[src/rtl/seq_mult_shift_add.sv]
`default_nettype none
// ============================================================================
// Module   : seq_mult_shift_add
// Purpose  : Sequential shift-and-add multiplier with signed/unsigned mode,
//            one partial product per clock, start/ready/done handshake.
// Revision : 1.0 - initial release
// ============================================================================
module seq_mult_shift_add #(
  parameter int WIDTH = 8
) (
  input  logic               clk,
  input  logic               rst,
  input  logic               start,
  input  logic               is_signed,
  input  logic [WIDTH-1:0]   a,
  input  logic [WIDTH-1:0]   b,
  output logic               ready,
  output logic               busy,
  output logic               done,
  output logic [2*WIDTH-1:0] p
);

  localparam int                 c_CNT_W = (WIDTH > 1) ? $clog2(WIDTH) : 1;
  localparam logic [c_CNT_W-1:0] c_LAST  = c_CNT_W'(WIDTH - 1);

  typedef enum logic [1:0] {
    S_IDLE = 2'd0,
    S_CALC = 2'd1,
    S_DONE = 2'd2
  } state_t;

  state_t               r_state;
  state_t               w_next;
  logic [WIDTH-1:0]     r_mcand;
  logic [WIDTH-1:0]     r_mplier;
  logic [c_CNT_W-1:0]   r_cnt;
  logic [2*WIDTH-1:0]   r_acc;
  logic                 r_neg;
  logic [2*WIDTH-1:0]   r_p;

  logic [WIDTH-1:0]     w_mag_a;
  logic [WIDTH-1:0]     w_mag_b;
  logic [2*WIDTH-1:0]   w_addend;
  logic [2*WIDTH-1:0]   w_acc_sum;

  // The most negative operand negates to itself, which read as unsigned is
  // exactly its magnitude, so plain negation is sufficient here.
  assign w_mag_a   = (is_signed && a[WIDTH-1]) ? -a : a;
  assign w_mag_b   = (is_signed && b[WIDTH-1]) ? -b : b;
  assign w_addend  = {{WIDTH{1'b0}}, r_mcand} << r_cnt;
  assign w_acc_sum = r_mplier[0] ? (r_acc + w_addend) : r_acc;
  assign p         = r_p;

  always_ff @(posedge clk) begin
    if (rst) begin
      r_state <= S_IDLE;
    end else begin
      r_state <= w_next;
    end
  end

  always_comb begin
    w_next = r_state;
    ready  = 1'b0;
    busy   = 1'b0;
    done   = 1'b0;
    case (r_state)
      S_IDLE: begin
        ready = 1'b1;
        if (start) begin
          w_next = S_CALC;
        end
      end
      S_CALC: begin
        busy = 1'b1;
        if (r_cnt == c_LAST) begin
          w_next = S_DONE;
        end
      end
      S_DONE: begin
        done   = 1'b1;
        w_next = S_IDLE;
      end
      default: begin
        w_next = S_IDLE;
      end
    endcase
  end

  always_ff @(posedge clk) begin
    if (rst) begin
      r_mcand  <= '0;
      r_mplier <= '0;
      r_cnt    <= '0;
      r_acc    <= '0;
      r_neg    <= 1'b0;
      r_p      <= '0;
    end else begin
      case (r_state)
        S_IDLE: begin
          if (start) begin
            r_mcand  <= w_mag_a;
            r_mplier <= w_mag_b;
            r_neg    <= is_signed & (a[WIDTH-1] ^ b[WIDTH-1]);
            r_acc    <= '0;
            r_cnt    <= '0;
          end
        end
        S_CALC: begin
          r_acc    <= w_acc_sum;
          r_mplier <= r_mplier >> 1;
          r_cnt    <= r_cnt + c_CNT_W'(1);
          if (r_cnt == c_LAST) begin
            r_p <= r_neg ? -w_acc_sum : w_acc_sum;
          end
        end
        default: begin
        end
      endcase
    end
  end

endmodule
`default_nettype wire
[config.mk]
export PLATFORM = ihp-sg13g2
export DESIGN_NAME = seq_mult_shift_add
export DESIGN_NICKNAME = d
export VERILOG_FILES = /design/src/rtl/seq_mult_shift_add.sv
export SDC_FILE = /design/constraint.sdc
export NUM_CORES = 1
export LEC_CHECK = 0
export BUFFER_PORTS_ARGS = -buffer_cell sg13g2_buf_2
export CORE_ASPECT_RATIO = 1.4
export CORE_MARGIN = 18
export CORE_UTILIZATION = 35
export DETAILED_ROUTE_END_ITERATION = 10
export HOLD_SLACK_MARGIN = 0.12
export PLACE_DENSITY = 0.5
export REMOVE_ABC_BUFFERS = 1
export SLEW_MARGIN = 30
export SYNTH_ARGS = -nofsm -noshare
export SYNTH_HDL_FRONTEND = slang
export SYNTH_SLANG_ARGS = --single-unit
[constraint.sdc]
create_clock -name clk -period 4.1 [get_ports clk]
set_input_delay 0.41 -clock clk [delete_from_list [all_inputs] [get_ports clk]]
set_output_delay 0.41 -clock clk [all_outputs]
set_load 0.005 [all_outputs]
After elaboration in Yosys (flattened, before gate mapping)
Index checks and enable logic that the tools add are counted.

Output and inout port bits: 19. Latch bits: 0. Memories kept: 0. ROM bits: 0. Bits in registers: 54. Bits in writable memories: 0. Logic and storage cells: 44. Bits of input ports: 20.

Equality and inequality tests: 5. Shifts and indexed selects: 1. Muxes and demuxes: 16. Divide/modulo/power cells: 0. Order comparisons: 0. Add/subtract/negate cells: 5. Multipliers: 0. Reductions and logical operators: 8. Bitwise logic cells: 2.

Operators with widths (count): 16-bit 2-to-1 mux (3); 16-bit case mux with 2 select lines (1); 8-bit 2-to-1 mux (3); 16-bit adder (1); 16-bit negator (1); 8-bit negator (2); 8-bit case mux with 2 select lines (1); 8-bit by 3-bit left shift with 16-bit output (1); 2-bit AND reduction (4); 3-bit case mux with 2 select lines (1); 2-bit 2-to-1 mux (2); 2-bit inequality test (second input constant) (2); 2-bit case mux with 2 select lines (1); 3-bit by 1-bit adder with 3-bit output (second input constant) (1); 3-bit equality test (second input constant) (1); 1-bit 2-to-1 mux (3); 3-bit 2-to-1 mux (1); 2-bit by 1-bit equality test with 1-bit output (second input constant) (1); 2-bit equality test (second input constant) (1); 1-bit logical AND (2); 2-bit logical NOT (1); 2-bit nonzero test (1); 1-bit bitwise AND (1); 1-bit bitwise XOR (1).

Depth between registers and ports, before layout
Depth after elaboration: 5. Gate-level depth with buffers: 19. Gate-level depth less buffers: 14.

Worst setup path before layout
No wires, ideal clock.

Path type: register to register. From: reg r_cnt[1]. To: reg r_p[15] (netlist: p[15]). Arrival time: 2.433 ns. Period minus slack after synthesis: 2.554 ns. Library setup time: 0.121 ns. Buffers on the path: 3. Setup slack: 1.546 ns. Required time: 3.979 ns. Cell stages (with the launch flop): 18. Cells stage by stage: dfrbpq_1 -> buf_16 -> mux2_2 -> mux4_1 -> buf_8 -> xnor2_1 -> nand3_1 -> or3_1 -> buf_4 -> a21o_1 -> a221oi_1 -> xor2_1 -> a21oi_2 -> nor4_2 -> and4_1 -> a21oi_2 -> nor3_2 -> nand3b_1.

Longest elaborated chain between the ends: 5. Elaborated cells between the ends (all ways): 7. Those cells by class: 2 x add/sub; 1 x eq/ne; 1 x shift; 2 x mux; 1 x reduce/logical.

Ends and longest elaborated chain: start, declared (RTL line 36) `logic [c_CNT_W-1:0] r_cnt;`; start signal, assigned (RTL line 112) `r_cnt <= r_cnt + c_CNT_W'(1);`; 8-bit by 3-bit left shift with 16-bit output (RTL line 50) `assign w_addend = {{WIDTH{1'b0}}, r_mcand} << r_cnt;`; 16-bit adder (RTL line 51) `assign w_acc_sum = r_mplier[0] ? (r_acc + w_addend) : r_acc;`; 16-bit 2-to-1 mux (RTL line 51); 16-bit negator (RTL line 114) `r_p <= r_neg ? -w_acc_sum : w_acc_sum;`; 16-bit 2-to-1 mux (RTL line 114); end signal, assigned (RTL line 114); end, declared (RTL line 39) `logic [2*WIDTH-1:0] r_p;`.

Parallel ways exist; a longest one is shown, timed or not. A chain may end at the register's enable or synchronous reset.

Worst setup path in the final report
From: reg r_cnt[0]. To: reg r_p[15] (netlist: p[15]).

Same word-level chain as after synthesis.

==> impl_results.md <==
* Cts bufs inserted at 9
* Initial Utilization at 35.81%
* Number of vias per cell at 6.390
* Hold endpoint: p[11]$_SDFFE_PP0P_
* Post-DP HPWL at 15660 um
* First-pass GRT wire length at 30900 um
* Max_slew headroom at around 73%
* Initial antenna violation count at 0
* Resized Gates After CTS at 0
* Maxcap violations at 0
* DRC at 0
* Metal2 WL at 10750 um
* Worst Hold Class: flop to flop
* DP Cell Count at 758
* Startpoint types: flop
* CORE AREA at 24980 um2
* Filler cell count at 1654
* Static Leak at 982.3 nW
* CP startpoint: r_cnt[0]$_SDFFE_PP0P_
* Worst Tran Pin Value at 0.6797 ns
* Total grt overflow at 0
* GP Congestion at 0.4855
* Ant diodes at 0
* CP Max Fanout at 8
* Largest net degree at the start of global routing at 9
* Synthesized cell area at 8947 um2
* WL final at about 19000 um
* R2R Setup Slk at just over 0.8 ns
* Hold Crit Start: p[11]$_SDFFE_PP0P_
* Yosys top cell area share at 29.57%
* Max rail drop VDD at 1.941 mV
* WL per Instance at 25.26 um
* Final period util at 79.97%
* Final setup viols at 0
* Primary FF master, synth: dfrbpq_1
* Max-fanout violation count at 0
* DR WL Metal3 at 7942 um
* Syn. warnings at 1
* # hold bufs at CTS at 0
* H-tree Lvls at 3
* Area occupied by registers at 2645 um2
* Area occupied by multi-input gates at 5476 um2
* Final-report hold violation count at 0
* DR pass1 iterations at 5
* GRT Total Usage at 6.852%
* Final instance count without filler cells at 769
* Pins Over Slew Limit at 0
* Clock sinks at 54
* Routed wl Metal4 at 723 um
* Post-synthesis average cell area at roughly 13 um2
* Layout Skew at 0.005922 ns
* Share of cells above drive strength 1 at 7.932%
* Die area at between 30000 and 40000 um2
* Power, Total at approximately 1.2 mW
* Post-synthesis sequential area ratio at 29.57%
* CP Class: flop to flop
* Mapped Cells at between 600 and 700
* Final hold slack at 0.2943 ns
* Iter 0 DRT Violations at between 300 and 400
* Flops & latches, synth at 54
* Port bufs at 38
* Final Core Density at 38.53%
* CTS tree: built
* Status: finished, final reports clean
* Hold depth at 2
* Post-CTS Setup Inserts at 0
* Die Y at 225.2 um
* Power Density at about 120 nW/um2
* Clock Tree Buf Depth at 2
* CTS root buf: buf_8
* Count of cell types in the netlist at 40
* Final setup TNS at 0 ns
* Tap cells at 0
* RSZ-0062 raised after global routing: no
* Crit path DAT at 3.34 ns
* Via Count at 4914
* Clock Pin Slew Worst Setup and Hold Paths at ~0.03 ns
* I/O Pins at 39
* CP endpoint kind: flop
* Worst skew pair latency at 0.18 ns
* RR Startpoint: r_cnt[0]$_SDFFE_PP0P_
* Min cycle time layout at 3.279 ns
* Cell taking the most area after synthesis: dfrbpq_1
* Worst reg-to-reg path cell count at 16
* Fin nets at 789
* Critical path required time at 4.16 ns
* FP Rows at 49
* Reg2reg end: p[15]$_SDFFE_PP0P_
* FMAX at around 310 MHz
* Synth top area cells: dfrbpq_1, nor2_1, a21oi_1, xnor2_1, nand2_1
* Vias in the first global route at 4840
* Die width at roughly 170 um
* Area grow syn2layout at 7.585%
* Post-route ant nets at 0
==> logic make-up after synthesis <==
group	after synthesis	share of synthesized area [%]
xor gates and xnor gates	43	6.977
buffers and inverters	95	9.147
and+or+nand+nor	300	29.19
other	1	0.08113
DFF	54	29.57
AOI/OAI and AO/OA	167	19.38
muxes	19	5.659
==> worst max-delay path by stage <==
stage	slack, ns	to
6_report	0.82	p[15]$_SDFFE_PP0P_
5_1_grt	0.47	p[15]$_SDFFE_PP0P_
4_1_cts	0.82	p[15]$_SDFFE_PP0P_
3_5_place_dp	0.83	p[15]$_SDFFE_PP0P_
3_3_place_gp	0.93	p[15]$_SDFFE_PP0P_
2_1_floorplan	1.19	p[15]$_SDFFE_PP0P_
==> Yosys cell counts, types with 2 or more instances <==
master	number
nand2_2	2
or3_1	7
or4_1	3
dfrbpq_1	54
nand2_1	56
buf_2	11
nor2_2	2
or2_1	9
a21oi_1	65
buf_16	2
a21oi_2	2
nand4_1	9
xnor2_1	31
nor2b_2	2
a221oi_1	21
and2_1	17
nor2_1	95
and3_1	4
inv_1	34
buf_8	4
mux2_1	10
a21o_1	15
nor4_1	6
mux4_1	8
a22oi_1	22
buf_4	4
nand3_1	23
nand2b_1	11
buf_1	39
o21ai_1	42
nand3b_1	11
nor2b_1	13
nor3_1	27
xor2_1	12
==> per-layer routing <==
layer	track usage, %	share of wire [%]
Metal2	17.87	55
Metal3	10.18	41
Metal5	0	0.041
Metal4	0.09159	3.7
==> metrics by stage <==
stage | area (um2) | setup slack [ns]
floorplan | 8705 | 1.192
global route | 9625 | 0.4696
CTS | 9625 | 0.8186
detailed placement | 9402 | 0.8344
finish | 9625 | 0.8213
global placement | 9402 | 0.9335
==> flip-flops by register name, indices dropped and copies added (netlist names) <==
name and count:
r_mcand 8, r_cnt 3, r_neg 1, r_acc 16
r_state 2, r_mplier 8, p 16
==> power breakdown <==
group	internal, mW	switching, mW
combinational	0.0563	0.0854
clock	0.163	0.141
sequential	0.729	0.0119
total	0.949	0.238
==> placed cells by master, fill, tap and decap left out, drive strengths merged, types with 17 or more instances in the layout <==
cell type | synthesis | routed
buf | 60 | 95
nand2 | 58 | 58
inv | 35 | 37
o21ai | 42 | 42
nand3 | 23 | 23
dfrbpq | 54 | 54
tiehi | 1 | 54
a221oi | 21 | 21
nor3 | 28 | 28
xnor2 | 31 | 31
and2 | 17 | 17
a21oi | 67 | 67
nor2 | 97 | 97
a22oi | 22 | 22
==> final cells by class <==
| class | instances | area share (%) |
|---|---|---|
| clock buffer | 9 | 2.205 |
| clock inverter | 2 | 0.1131 |
| inverter | 35 | 1.998 |
| multi-input combinational | 529 | 56.89 |
| sequential | 54 | 27.48 |
| tie | 54 | 4.072 |
| timing repair buffer | 86 | 7.238 |
==> critical path, stage by stage (launching register included) <==
cell      delay (ns)
dfrbpq_1        0.33
buf_1           0.25
buf_1           0.19
mux2_1          0.13
nand3b_1        0.21
a221oi_1        0.24
or4_1           0.15
and2_1          0.16
nor2_2          0.09
a221oi_1        0.39
o21ai_1         0.21
and3_1          0.14
a221oi_1        0.22
a221oi_1        0.18
a21oi_2         0.11
nand3_1         0.10
nand3b_1        0.06
No activity file was read; power rests on OpenSTA's default activity.
